**src/rtl/event_meter_pkg.sv**
```systemverilog
// Purpose: shared FSM state encoding and counter constants for event_interval_meter.
// Latency: n/a (type and constant definitions only).
// Backpressure: n/a.
package event_meter_pkg;

  typedef enum logic [1:0] {
    ST_IDLE    = 2'd0,
    ST_ARM     = 2'd1,
    ST_MEASURE = 2'd2
  } state_e;

  // Widest counter supported; instances slice the low WIDTH bits.
  localparam int unsigned CNT_MAX_WIDTH = 64;
  localparam logic [CNT_MAX_WIDTH-1:0] CNT_ALL_ONES = '1;

endpackage

```
**src/rtl/sync_edge_detect.sv**
```systemverilog
// Purpose: multi-flop synchroniser for an asynchronous strobe plus registered rising-edge detector.
// Latency: edge_pulse asserts SYNC_STAGES+1 cycles after async_in rises; one cycle wide.
// Backpressure: none; the source must hold each level for at least 2 clk cycles.
//
// Ports: clk, reset (sync, active-high), async_in (raw strobe), edge_pulse (one-cycle rising-edge flag).
module sync_edge_detect #(
  parameter int SYNC_STAGES = 2   // must be >= 2
) (
  input  logic clk,
  input  logic reset,
  input  logic async_in,
  output logic edge_pulse
);

  logic [SYNC_STAGES-1:0] sync_chain;
  logic                   sync_d;

  always_ff @(posedge clk) begin
    if (reset) begin
      sync_chain <= '0;
      sync_d     <= 1'b0;
      edge_pulse <= 1'b0;
    end else begin
      sync_chain <= {sync_chain[SYNC_STAGES-2:0], async_in};
      sync_d     <= sync_chain[SYNC_STAGES-1];
      edge_pulse <= sync_chain[SYNC_STAGES-1] & ~sync_d;
    end
  end

endmodule

```
**src/rtl/event_interval_meter.sv**
```systemverilog
// Purpose: measures clk cycles between successive rising edges of an async event, with a missing-event timeout.
// Latency: period_valid/timeout are registered pulses; the internal edge lags event_in by SYNC_STAGES+1 cycles.
// Backpressure: none; results are pulses and the last period is held in period_cycles.
//
// Ports:
//   clk, reset (sync, active-high), enable (low forces IDLE), event_in (async strobe)
//   clock_frequency [Hz], timeout_seconds (0 disables timeout)
//   period_cycles (last interval), period_valid (pulse), timeout (pulse),
//   saturated (sticky counter clip), measuring (high in MEASURE)
// WIDTH may be at most 64.
module event_interval_meter
  import event_meter_pkg::*;
#(
  parameter int WIDTH       = 32,
  parameter int SYNC_STAGES = 2
) (
  input  logic             clk,
  input  logic             reset,
  input  logic             enable,
  input  logic             event_in,
  input  logic [WIDTH-1:0] clock_frequency,
  input  logic [WIDTH-1:0] timeout_seconds,
  output logic [WIDTH-1:0] period_cycles,
  output logic             period_valid,
  output logic             timeout,
  output logic             saturated,
  output logic             measuring
);

  localparam logic [WIDTH-1:0] ALL_ONES = CNT_ALL_ONES[WIDTH-1:0];
  localparam logic [WIDTH-1:0] CNT_ONE  = WIDTH'(1);

  state_e           state, state_nxt;
  logic [WIDTH-1:0] counter, counter_nxt;
  logic [WIDTH-1:0] counter_inc;
  logic [WIDTH-1:0] period_nxt;
  logic             valid_nxt, timeout_nxt, sat_nxt;
  logic [WIDTH-1:0] limit;
  logic             edge_det;

  sync_edge_detect #(
    .SYNC_STAGES(SYNC_STAGES)
  ) u_sync_edge (
    .clk       (clk),
    .reset     (reset),
    .async_in  (event_in),
    .edge_pulse(edge_det)
  );

  // Only the low WIDTH bits of the product are used; overflow wraps by design.
  assign limit       = clock_frequency * timeout_seconds;
  assign counter_inc = counter + CNT_ONE;
  assign measuring   = (state == ST_MEASURE);

  always_comb begin
    state_nxt   = state;
    counter_nxt = counter;
    period_nxt  = period_cycles;
    valid_nxt   = 1'b0;
    timeout_nxt = 1'b0;
    sat_nxt     = saturated;

    if (!enable) begin
      state_nxt   = ST_IDLE;
      counter_nxt = '0;
    end else begin
      unique case (state)
        ST_IDLE: begin
          counter_nxt = '0;
          state_nxt   = ST_ARM;
        end
        ST_ARM: begin
          // First edge only starts the interval; nothing to report yet.
          if (edge_det) begin
            counter_nxt = CNT_ONE;
            state_nxt   = ST_MEASURE;
          end
        end
        ST_MEASURE: begin
          // Edge is checked first so it wins over a coincident timeout.
          if (edge_det) begin
            period_nxt  = counter;
            valid_nxt   = 1'b1;
            counter_nxt = CNT_ONE;
          end else if ((limit != '0) && (counter == limit)) begin
            timeout_nxt = 1'b1;
            counter_nxt = '0;
            state_nxt   = ST_ARM;
          end else if (counter != ALL_ONES) begin
            counter_nxt = counter_inc;
            if (counter_inc == ALL_ONES) begin
              sat_nxt = 1'b1;
            end
          end
        end
        default: begin
          state_nxt   = ST_IDLE;
          counter_nxt = '0;
        end
      endcase
    end
  end

  always_ff @(posedge clk) begin
    if (reset) begin
      state         <= ST_IDLE;
      counter       <= '0;
      period_cycles <= '0;
      period_valid  <= 1'b0;
      timeout       <= 1'b0;
      saturated     <= 1'b0;
    end else begin
      state         <= state_nxt;
      counter       <= counter_nxt;
      period_cycles <= period_nxt;
      period_valid  <= valid_nxt;
      timeout       <= timeout_nxt;
      saturated     <= sat_nxt;
    end
  end

endmodule
```
**config.mk**
```make
export PLATFORM = asap7
export DESIGN_NAME = event_interval_meter
export DESIGN_NICKNAME = d
export VERILOG_FILES = /design/src/rtl/event_meter_pkg.sv /design/src/rtl/sync_edge_detect.sv /design/src/rtl/event_interval_meter.sv
export SDC_FILE = /design/constraint.sdc
export NUM_CORES = 1
export LEC_CHECK = 0
export BUFFER_PORTS_ARGS = -buffer_cell BUFx2_ASAP7_75t_R
export CORE_ASPECT_RATIO = 1.1
export CORE_MARGIN = 1
export CORE_UTILIZATION = 45
export CORNER = TC
export CTS_CLUSTER_SIZE = 24
export DETAILED_ROUTE_END_ITERATION = 7
export SYNTH_ARGS = -nofsm -noshare
export SYNTH_HDL_FRONTEND = slang
export SYNTH_SLANG_ARGS = --single-unit
export TNS_END_PERCENT = 30
```
**constraint.sdc**
```tcl
# times in ps, capacitances in fF
create_clock -name clk -period 1510 [get_ports clk]
set_clock_uncertainty 20 [all_clocks]
set_input_delay 75.5 -clock clk [delete_from_list [all_inputs] [get_ports clk]]
set_output_delay 75.5 -clock clk [all_outputs]
set_load 0.5 [all_outputs]
```
# After elaboration in Yosys (flattened, before gate mapping)
# Cells that the tools add are included.
[op_classes]
n_addsub = 1
mul = 1
n_eq_ne = 9
mux = 11
n_bitwise = 6
n_reduce_logical = 10
[op_table]
columns = ["operator", "count"]
rows = [
  ["32-bit two-way mux", 4],
  ["32-bit one-hot mux with 2 select lines", 1],
  ["32-bit by 1-bit adder with 32-bit output (second input constant)", 1],
  ["32-bit equality test", 1],
  ["32-bit equality test (second input constant)", 1],
  ["32-bit by 32-bit multiplier with 32-bit output", 1],
  ["32-bit inequality test (second input constant)", 1],
  ["32-bit nonzero test", 1],
  ["2-bit two-way mux", 3],
  ["2-bit one-hot mux with 3 select lines", 1],
  ["3-bit AND reduction", 2],
  ["6-bit AND reduction", 1],
  ["1-bit inverter", 5],
  ["2-bit by 1-bit inequality test with 1-bit output (second input constant)", 2],
  ["4-bit by 1-bit inequality test with 1-bit output (second input constant)", 1],
  ["4-bit OR reduction", 1],
  ["3-bit OR reduction", 1],
  ["2-bit by 1-bit equality test with 1-bit output (second input constant)", 1],
  ["2-bit equality test (second input constant)", 1],
  ["2-bit logical NOT", 1],
  ["1-bit two-way mux", 2],
  ["2-bit inequality test (second input constant)", 1],
  ["2-bit AND reduction", 1],
  ["2-bit OR reduction", 1],
  ["other kinds (2)", 2],
]
[totals]
reg_bits = 73
word_cells = 47

# Longest topological paths before layout
# Gate-level depths: netlist (run 1).
[logic_depth]
ltp_word = 6
ltp_mapped = 38

# Modules after synthesis
# From an unflattened synthesis (run 1), not the netlist that was laid out.
[unflattened]
cells_unflattened = 2805
hier_area_um2 = 305.145
[modules_own_cells]
columns = ["mod", "n_inst", "cells_per_inst", "area_per_inst_um2", "seq_area_each_um2"]
rows = [
  ["event_interval_meter", 1, 2795, 303.424, 20.120],
  ["sync_edge_detect", 1, 10, 1.720, 1.166],
]

# Worst setup path before layout (run 1)
# OpenSTA, ideal clock, no wires.
[synth_timing]
kind = "input to register"
from = "in clock_frequency[2]"
to = "reg counter[24]"
setup_ps = 8.6
t_arrival_ps = 1237.0
t_required_ps = 1481.4
path_slack_ps = 244.4
cell_stages = 35
cell_sequence = "BUFx2 > BUFx2 > BUFx2 > BUFx2 > BUFx2 > AND2x2 > FAx1 > INVx1 > FAx1 > INVx1 > FAx1 > XNOR2x2 > XNOR2x2 > OR3x1 > INVx1 > AND2x2 > FAx1 > FAx1 > INVx1 > OA21x2 > AO221x1 > OAI21x1 > AO21x1 > XNOR2x2 > XNOR2x2 > AND4x1 > AND5x1 > AND5x1 > AND4x1 > AND5x1 > AO21x1 > BUFx2 > BUFx2 > OA22x2 > AOI21x1"
[synth_via]
elab_chain_cells = 6
elab_cells_between_ends = 9
cone_classes = "mul: 1; eq/ne: 2; mux: 3; reduce/logical: 3"
[synth_rtl]
columns = ["element", "line", "source"]
rows = [
  ["start: declaration", "event_interval_meter.sv:21", "input logic [WIDTH-1:0] clock_frequency,"],
  ["32-bit by 32-bit multiplier with 32-bit output (*)", "event_interval_meter.sv:51", "assign limit = clock_frequency * timeout_seconds;"],
  ["32-bit equality test or 32-bit nonzero test (tied branches)", "event_interval_meter.sv:85", "end else if ((limit != '0) && (counter == limit)) begin"],
  ["1-bit logical AND (*)", "event_interval_meter.sv:85", ""],
  ["32-bit two-way mux", "event_interval_meter.sv:85", ""],
  ["32-bit two-way mux", "event_interval_meter.sv:81", "if (edge_det) begin"],
  ["32-bit one-hot mux with 2 select lines", "event_interval_meter.sv:67", "unique case (state)"],
  ["end signal: assignment", "event_interval_meter.sv:114", "counter <= counter_nxt;"],
  ["end: declaration", "event_interval_meter.sv:34", "logic [WIDTH-1:0] counter, counter_nxt;"],
]
# Mark *: on every way between the ends. The rest lies on a longest branch, timed or not.
# A chain may end at the register's enable or synchronous reset.

# Final worst setup path (run 1)
[layout_timing]
from = "in timeout_seconds[6]"
to = "reg counter[25]"
[layout_via]
elab_chain_cells = 6
elab_cells_between_ends = 9
cone_classes = "mul: 1; eq/ne: 2; mux: 3; reduce/logical: 3"
[layout_rtl]
columns = ["element", "line", "source"]
rows = [
  ["start: declaration", "event_interval_meter.sv:22", "input logic [WIDTH-1:0] timeout_seconds,"],
  ["32-bit by 32-bit multiplier with 32-bit output (*)", "event_interval_meter.sv:51", ""],
  ["32-bit equality test or 32-bit nonzero test (tied branches)", "event_interval_meter.sv:85", ""],
  ["1-bit logical AND (*)", "event_interval_meter.sv:85", ""],
  ["32-bit two-way mux", "event_interval_meter.sv:85", ""],
  ["32-bit two-way mux", "event_interval_meter.sv:81", ""],
  ["32-bit one-hot mux with 2 select lines", "event_interval_meter.sv:67", ""],
]
# Marked as above.

==> results of run 1 <==
-- worst max-delay path: cells and delay by family --
kind                       cells  cell delay (ps)
and+or+nand+nor                7              254
adders and majority gates      7              396
buffers and inverters          8              239
AOI/OAI and AO/OA              6              171
xor gates and xnor gates       4              190
-- logic make-up (layout without fill, tap and decap cells) --
kind of cell / Yosys count / count (layout)
xor+xnor: 258 / 258
fa+ha+maj: 427 / 427
flops: 73 / 73
compound gates: 251 / 251
simple gates: 878 / 878
buf+inv: 840 / 832
-- through the flow --
step                        util  hold WS (ps)  setup slack [ps]  std cells  instance area (sq um)
final                     0.4652         18.98             181.8       2917                  302.8
after global routing      0.4652         18.63             133.9       2917                  302.8
after CTS                 0.4652         18.88             188.2       2917                  302.8
after detailed placement  0.4601         31.05             134.9       2902                  299.5
after global placement    0.4601         30.78             136.3       2902                  299.5
after floorplan                -         27.69             244.4       2727                  295.5
-- metal layers --
layer,up-vias,global-route usage,part of all wire
M1,7125,-,-
M2,11910,0.2434,0.35
M3,1171,0.2461,0.55
M4,122,0.01645,0.090
M5,0,0.01202,0.018
M6,0,0,0
M7,-,0,0
-- flip-flops by register name, indices dropped and copies added, names as in the netlist --
register	flops
period_cycles	32
timeout	1
u_sync_edge.sync_chain	2
saturated	1
u_sync_edge.edge_pulse	1
state	2
period_valid	1
u_sync_edge.sync_d	1
counter	32
-- placed cells by master (no fill, tap or decap), types with 26 or more instances in the layout --
cell	synthesis	routed
INVx1	704	704
DFFHQNx1	73	73
OA21x2	28	28
OA211x2	44	44
MAJx2	34	34
FAx1	393	393
AND2x2	497	497
AO21x1	67	67
BUFx2	130	103
NAND2x1	155	155
OAI21x1	35	35
NOR2x1	50	50
XOR2x2	82	82
AND3x1	26	26
XNOR2x2	176	176
OR2x2	38	38
OR3x1	44	44
AOI21x1	39	39
-- worst max path at each step --
stage,startpoint,end,slack [ps],cells past startpoint
3_3_place_gp,timeout_seconds[5],counter[19]$_SDFFE_PP0P_,136,29
2_1_floorplan,clock_frequency[2],counter[24]$_SDFFE_PP0P_,244,35
5_1_grt,timeout_seconds[6],counter[19]$_SDFFE_PP0P_,134,32
3_5_place_dp,timeout_seconds[5],counter[19]$_SDFFE_PP0P_,135,29
4_1_cts,timeout_seconds[5],counter[19]$_SDFFE_PP0P_,188,29
6_report,timeout_seconds[6],counter[25]$_SDFFE_PP0P_,182,32
-- area by class of cell --
cell class,instances,area (sq um)
fillers,3490,348.1
well taps,198,5.774
inverters,704,30.79
clock buffers,13,3.091
repair buffers,113,8.442
multi-input cells,1814,233.2
clock inverters,2,0.2187
flip-flops and latches,73,21.29
==> results.sh, run 1 <==
export IMPL_status="complete, no violations"
export IMPL_tightest_slew_ps=243.4
export IMPL_rows=99
export IMPL_syn_avg_cell_area_sq_um=0.1084
export IMPL_grt_pass1_vias=20360
export IMPL_cts_buffers=9
export IMPL_synth_top_area_share=0.2715
export IMPL_drt_iter0_drc=551
export IMPL_drive_above_1_share=0.3876
export IMPL_final_hold_violation_count=0
export IMPL_cts_resized=0
export IMPL_crit_type="input port to register"
export IMPL_synthesis_instances=2727
export IMPL_ioPinCount=104
export IMPL_post_cts_repair_setup_buffers=0
export IMPL_die_h_um=28.88
export IMPL_hold_start="reset"
export IMPL_gp_congestion=0.5822
export IMPL_synth_warnings=1
export IMPL_ys_top_cells_by_count="INVx1 (704), AND2x2 (497), FAx1 (393)"
export IMPL_r2r_cells=15
export IMPL_cp_slowest_stage_delay_ps=98
export IMPL_min_to="saturated$_SDFFE_PP0P_"
export IMPL_die_area_sq_um=763.3
export IMPL_dpl_hpwl_um=5489
export IMPL_cp_arrival_ps=1353
export IMPL_drv_cap=0
export IMPL_fin_crit_ps=1328
export IMPL_wl_m4_um=599
export IMPL_ys_ff_latch=73
export IMPL_synth_cell_types=40
export IMPL_synth_area_leaders="FAx1 (27%), AND2x2 (15%), INVx1 (10%)"
export IMPL_yosysMostFrequentCell="INVx1"
export IMPL_root_buffer="BUFx8"
export IMPL_layout_area_overhead_vs_synth_pct=2.482
export IMPL_cts_sinks=73
export IMPL_synth_compound_area_frac=0.09651
export IMPL_synth_largest_area_cell="FAx1"
export IMPL_relSlewSlack=0.2393
export IMPL_avgViaCountPerCell=6.968
export IMPL_die_x_um=26.43
export IMPL_cp_slowest_cell="FAx1"
export IMPL_wl_m3_um=3633
export IMPL_htree_levels=3
export IMPL_crit_path_start_kind="input port"
export IMPL_r2r_end="counter[19]$_SDFFE_PP0P_"
export IMPL_grt_overflow=0
export IMPL_drv_slew=0
export IMPL_rsz0062_at_grt="no"
export IMPL_crit_path_frequent_cell="FAx1"
export IMPL_min_period_over_period=0.8796
export IMPL_io_buffers=103
export IMPL_worst_path_max_fanout=30
export IMPL_coreArea_sq_um=651.0
export IMPL_cts_tree="built"
export IMPL_diodes=0
export IMPL_ys_async_sr_fraction=0
export IMPL_fmaxAchievable_mhz=752.9
export IMPL_finalSetupViolCount=0
export IMPL_grt_max_degree=39
export IMPL_clockBufferDepth=2
export IMPL_vias=20330
export IMPL_wl_per_cell_um=2.285
export IMPL_synth_comb_area_leader="adder cells"
export IMPL_ctsHoldBuffers=0
export IMPL_rr_startpoint="counter[1]$_SDFFE_PP0P_"
export IMPL_grt_pass1_wl_um=10620
export IMPL_grt_util_all_layers=0.1077
export IMPL_synthFlopType="DFFHQNx1"
export IMPL_drtPass1Iterations=4
export IMPL_routed_wl_um=6666
export IMPL_initial_core_util=0.4539
export IMPL_ant_nets=0
export IMPL_drc=0
export IMPL_endpoint_kind="register"
export IMPL_holdPathStages=2
export IMPL_required_ps=1535
export IMPL_syn_nets=3188
export IMPL_insertion_delay_ps=56
export IMPL_synthAdderAreaFrac=0.2866
export IMPL_synthXorXnorAreaFrac=0.1400
export IMPL_clk_pin_slew_ps=16
export IMPL_hp_class="input port to register"
export IMPL_yosysSeqAreaShare=0.07203
export IMPL_final_net_count=3176
export IMPL_m2Wirelength_um=2309
export IMPL_syn_area_sq_um=295.5
export IMPL_regToRegSetupSlack_ps=740
export IMPL_fin_setup_tns_ps=0
export IMPL_synthSimpleGateAreaFrac=0.2662
Power of run 1 is left out: the tool's default activity adds up to more than one toggle a clock period on the data nets, which glitch-free logic cannot reach.
==> inputs of run 2 (changes only) <==
CORE_ASPECT_RATIO = 1.2   (was 1.1)
clock period = 1470 ps   (was 1510 ps; I/O delays follow)
==> run 2 against run 1 <==
Against the previous run: non-clock buffer count grew 2; critical path depth decreased by 4; core utilization increased by 0.20 points; sequential cell count did not move; die area is essentially flat; routed wire length grew 0.18%; count of clock-buffer cells in the layout is 1 lower; critical path type unchanged; critical endpoint is now counter[6]$_SDFFE_PP0P_.
==> results.sh, run 2 (synthesis gave the netlist of run 1 again) <==
export IMPL_wl_m4_um=457
export IMPL_cts_resized=0
export IMPL_root_buffer="BUFx8"
export IMPL_final_cell_mix="INVx1 (704), AND2x2 (497), FAx1 (393)"
export IMPL_grt_pass1_vias=20200
export IMPL_dpl_hpwl_um=5462
export IMPL_grt_max_degree=42
export IMPL_coreArea_sq_um=648.8
export IMPL_top_layer="M5"
export IMPL_mostFrequentLayoutCell="INVx1"
export IMPL_cts_sinks=73
export IMPL_ctsHoldBuffers=0
export IMPL_finalSetupViolCount=0
export IMPL_diodes=0
export IMPL_io_buffers=103
export IMPL_crit_cells=28
export IMPL_htree_levels=3
export IMPL_grt_util_all_layers=0.1089
export IMPL_ioPinCount=104
export IMPL_tightest_slew_ps=241.6
export IMPL_insertion_delay_ps=56
export IMPL_cp_num_buf_inv=4
export IMPL_hp_class="input port to register"
export IMPL_routed_wl_um=6678
export IMPL_final_net_count=3178
export IMPL_fin_setup_tns_ps=0
export IMPL_cp_slowest_stage_delay_ps=128
export IMPL_clk_pin_slew_ps=18
export IMPL_cp_arrival_ps=1347
export IMPL_fin_crit_ps=1321
export IMPL_cts_tree="built"
export IMPL_m2Wirelength_um=2176
export IMPL_crit_type="input port to register"
export IMPL_wl_m3_um=3930
export IMPL_endpoint_kind="register"
export IMPL_drv_slew=0
export IMPL_avgViaCountPerCell=6.844
export IMPL_drt_iter0_drc=465
export IMPL_clockBufferDepth=2
export IMPL_min_period_over_period=0.8984
export IMPL_worst_path_max_fanout=30
export IMPL_gp_congestion=0.6044
export IMPL_rsz0062_at_grt="no"
export IMPL_top_regs="counter (32), period_cycles (32)"
export IMPL_cp_slowest_cell="FAx1"
export IMPL_grt_pass1_wl_um=10570
export IMPL_drtPass1Iterations=4
export IMPL_status="complete, no violations"
export IMPL_drc=0
export IMPL_holdPathStages=2
export IMPL_wl_per_cell_um=2.281
export IMPL_die_area_sq_um=763.6
export IMPL_initial_core_util=0.4555
export IMPL_layout_area_overhead_vs_synth_pct=2.566
export IMPL_die_x_um=25.39
export IMPL_drv_cap=0
export IMPL_post_cts_repair_setup_buffers=0
export IMPL_fmaxAchievable_mhz=757.2
export IMPL_cts_buffers=9
export IMPL_ant_nets=0
export IMPL_grt_overflow=0
export IMPL_die_h_um=30.07
export IMPL_r2r_cells=15
export IMPL_drive_above_1_share=0.3883
export IMPL_final_hold_violation_count=0
export IMPL_path_delay_family="adder cells"
export IMPL_crit_path_frequent_cell="FAx1"
export IMPL_relSlewSlack=0.2449
export IMPL_crit_path_start_kind="input port"
export IMPL_vias=20040
export IMPL_required_ps=1497
export IMPL_rows=103
[run 2: final timing paths]
check                                  startpoint                                    to  slack, ps
max                            timeout_seconds[6]               counter[6]$_SDFFE_PP0P_        149
min reg2reg  u_sync_edge.sync_chain[0]$_SDFF_PP0_  u_sync_edge.sync_chain[1]$_SDFF_PP0_         29
max reg2reg               counter[1]$_SDFFE_PP0P_              counter[19]$_SDFFE_PP0P_        696
min                                      event_in  u_sync_edge.sync_chain[0]$_SDFF_PP0_         17
[run 2: routing by layer]
metal	global-route usage	vias to the layer above
M2	0.2221	11890
M6	0	0
M4	0.01388	85
M3	0.2687	938
M7	0	-
M1	-	7125
M5	0.01435	0
[run 2: area by class of cell]
type | count | area (sq um)
clock buffers | 12 | 2.566
clock inverters | 4 | 0.6415
fillers | 3583 | 345.7
inverters | 704 | 30.79
multi-input cells | 1814 | 233.2
flip-flops and latches | 73 | 21.29
well taps | 206 | 6.007
repair buffers | 115 | 8.558
[run 2: through the flow]
| step | utilization | instance area [sq um] | hold slack, ps | setup WS (ps) | std cells |
|---|---|---|---|---|---|
| 3_3_place_gp | 0.4622 | 299.9 | 31.07 | 100.9 | 2912 |
| 4_1_cts | 0.4672 | 303.1 | 14.79 | 154.5 | 2928 |
| 2_1_floorplan | - | 295.5 | 27.69 | 206.4 | 2727 |
| 5_1_grt | 0.4672 | 303.1 | 13.05 | 97.35 | 2928 |
| 6_report | 0.4672 | 303.1 | 16.71 | 149.3 | 2928 |
| 3_5_place_dp | 0.4622 | 299.9 | 29.19 | 97.09 | 2912 |
[run 2: worst register-to-register path, delay by kind of cell, from the launching register on]
kind,cells,stage delay (ps)
DFF,1,82
and+or+nand+nor,13,621
AOI/OAI and AO/OA,2,35
Power of run 2 is left out for the same reason.
==> inputs of run 3 (changes only) <==
ABC_AREA = 1   (was unset)
==> run 3 against run 2 <==
Against the previous run: global-route usage decreased by 0.51 points; count of clock-buffer cells in the layout decreased by 2; non-clock buffer count increased by 3; cell area increased by 2.8%; register-to-register slack got worse by 80 ps; core utilization decreased by 0.24 points; critical path depth increased by 15; critical endpoint is now counter[5]$_SDFFE_PP0P_; highest routed layer unchanged.
==> results.sh, run 3 <==
export IMPL_status="complete, no violations"
export IMPL_clockBufferDepth=2
export IMPL_htree_levels=3
export IMPL_post_cts_repair_setup_buffers=0
export IMPL_die_h_um=30.46
export IMPL_ys_top_cells_by_count="INVx1 (764), AND2x2 (473), FAx1 (393)"
export IMPL_cts_tree="built"
export IMPL_ys_ff_latch=73
export IMPL_synth_warnings=1
export IMPL_min_to="saturated$_SDFFE_PP0P_"
export IMPL_crit_path_start_kind="input port"
export IMPL_layout_area_overhead_vs_synth_pct=2.582
export IMPL_ys_async_sr_fraction=0
export IMPL_final_cell_mix="INVx1 (764), AND2x2 (473), FAx1 (393)"
export IMPL_yosysSeqAreaShare=0.07007
export IMPL_rows=105
export IMPL_grt_util_all_layers=0.1038
export IMPL_cp_arrival_ps=1366
export IMPL_final_hold_violation_count=0
export IMPL_synth_top_area_share=0.2640
export IMPL_yosysMostFrequentCell="INVx1"
export IMPL_drtPass1Iterations=4
export IMPL_root_buffer="BUFx8"
export IMPL_synth_area_leaders="FAx1 (26%), AND2x2 (14%), XOR2x2 (11%)"
export IMPL_grt_max_degree=34
export IMPL_hold_worst_slack_ps=18.24
export IMPL_grt_pass1_vias=20650
export IMPL_fmaxAchievable_mhz=745.9
export IMPL_coreArea_sq_um=670.5
export IMPL_synthesis_instances=2858
export IMPL_multi_input_area_sq_um=239.1
export IMPL_min_period_over_period=0.9120
export IMPL_fin_setup_tns_ps=0
export IMPL_regToRegSetupSlack_ps=616
export IMPL_required_ps=1495
export IMPL_synthFlopType="DFFHQNx1"
export IMPL_insertion_delay_ps=55
export IMPL_syn_area_sq_um=303.8
export IMPL_cts_resized=0
export IMPL_crit_type="input port to register"
export IMPL_cts_sinks=73
export IMPL_cp_slowest_stage_delay_ps=137
export IMPL_crit_path_frequent_cell="NOR2x1"
export IMPL_post_route_util=0.4648
export IMPL_vias=20290
export IMPL_hold_start="reset"
export IMPL_mostFrequentLayoutCell="INVx1"
export IMPL_finalSetupViolCount=0
export IMPL_avgViaCountPerCell=6.598
export IMPL_nFillCells=3625
export IMPL_drv_cap=0
export IMPL_drt_iter0_drc=454
export IMPL_ant_nets=0
export IMPL_r2r_end="counter[5]$_SDFFE_PP0P_"
export IMPL_rsz0062_at_grt="no"
export IMPL_tightest_slew_ps=220.5
export IMPL_dpl_hpwl_um=5556
export IMPL_drv_slew=0
export IMPL_drive_above_1_share=0.3319
export IMPL_relSlewSlack=0.3109
export IMPL_placed_cells=3059
export IMPL_endpoint_kind="register"
export IMPL_clk_pin_slew_ps=17
export IMPL_synth_largest_area_cell="FAx1"
export IMPL_io_buffers=103
export IMPL_grt_pass1_wl_um=10500
export IMPL_syn_nets=3319
export IMPL_worst_path_max_fanout=28
export IMPL_final_net_count=3321
export IMPL_gp_congestion=0.5997
export IMPL_wl_per_cell_um=2.113
export IMPL_fin_crit_ps=1341
export IMPL_ioPinCount=104
export IMPL_register_area_sq_um=21.29
export IMPL_hp_class="input port to register"
export IMPL_cts_buffers=9
export IMPL_rr_startpoint="counter[0]$_SDFFE_PP0P_"
export IMPL_synth_cell_types=38
export IMPL_r2r_cells=27
export IMPL_holdPathStages=2
export IMPL_drc=0
export IMPL_final_cells=3075
export IMPL_die_area_sq_um=783.5
export IMPL_diodes=0
export IMPL_routed_wl_um=6496
export IMPL_grt_overflow=0
export IMPL_initial_core_util=0.4531
export IMPL_top_regs="counter (32), period_cycles (32)"
export IMPL_ctsHoldBuffers=0
export IMPL_syn_avg_cell_area_sq_um=0.1063
export IMPL_die_x_um=25.72
export IMPL_cp_slowest_cell="FAx1"
[run 3: logic make-up (layout without fill, tap and decap cells)]
kind of cell,count (synthesis),count (layout),synth area share
fa+ha+maj,398,398,0.2662
buf+inv,894,901,0.1429
xor+xnor,242,242,0.1278
simple gates,947,947,0.2828
compound gates,304,304,0.1102
flops,73,73,0.07007
[run 3: worst max-delay path: cells and delay by family]
family,cells,cell delay (ps)
simple gates,21,421
compound gates,9,270
fa+ha+maj,5,337
buf+inv,7,202
xor+xnor,1,39
[run 3: area by class of cell]
class	instances	share of cell area
multi-input combinational	1891	0.7673
clock buffer	10	0.006456
sequential	73	0.06830
tap	210	0.01965
clock inverter	6	0.001871
inverter	767	0.1078
timing repair buffer	118	0.02868
[run 3: stage by stage]
step / setup slack (ps) / instance area (sq um)
2_1_floorplan: 245.3 / 303.8
3_3_place_gp: 101.2 / 309.1
3_5_place_dp: 83.69 / 309.1
4_1_cts: 139.9 / 311.6
5_1_grt: 76.24 / 311.6
6_report: 129.4 / 311.6
[run 3: per-layer routing]
layer  GRT usage  wire length [um]  share of wire
M5       0.02104               183          0.028
M6             0                 0              0
M3        0.2491              3743           0.58
M4       0.01065               439          0.068
M2        0.2156              2130           0.33
M7             0                 0              0
[run 3: how the worst max path moves through the flow]
| stage | startpoint | end | slack [ps] | depth (start not counted) |
|---|---|---|---|---|
| floorplan | clock_frequency[1] | counter[31]$_SDFFE_PP0P_ | 245 | 47 |
| global placement | timeout_seconds[4] | counter[5]$_SDFFE_PP0P_ | 101 | 41 |
| detailed placement | timeout_seconds[4] | counter[5]$_SDFFE_PP0P_ | 84 | 43 |
| CTS | timeout_seconds[4] | counter[5]$_SDFFE_PP0P_ | 140 | 43 |
| global route | clock_frequency[2] | counter[5]$_SDFFE_PP0P_ | 76 | 43 |
| finish | timeout_seconds[4] | counter[5]$_SDFFE_PP0P_ | 129 | 43 |
Power of run 3 is left out for the same reason.
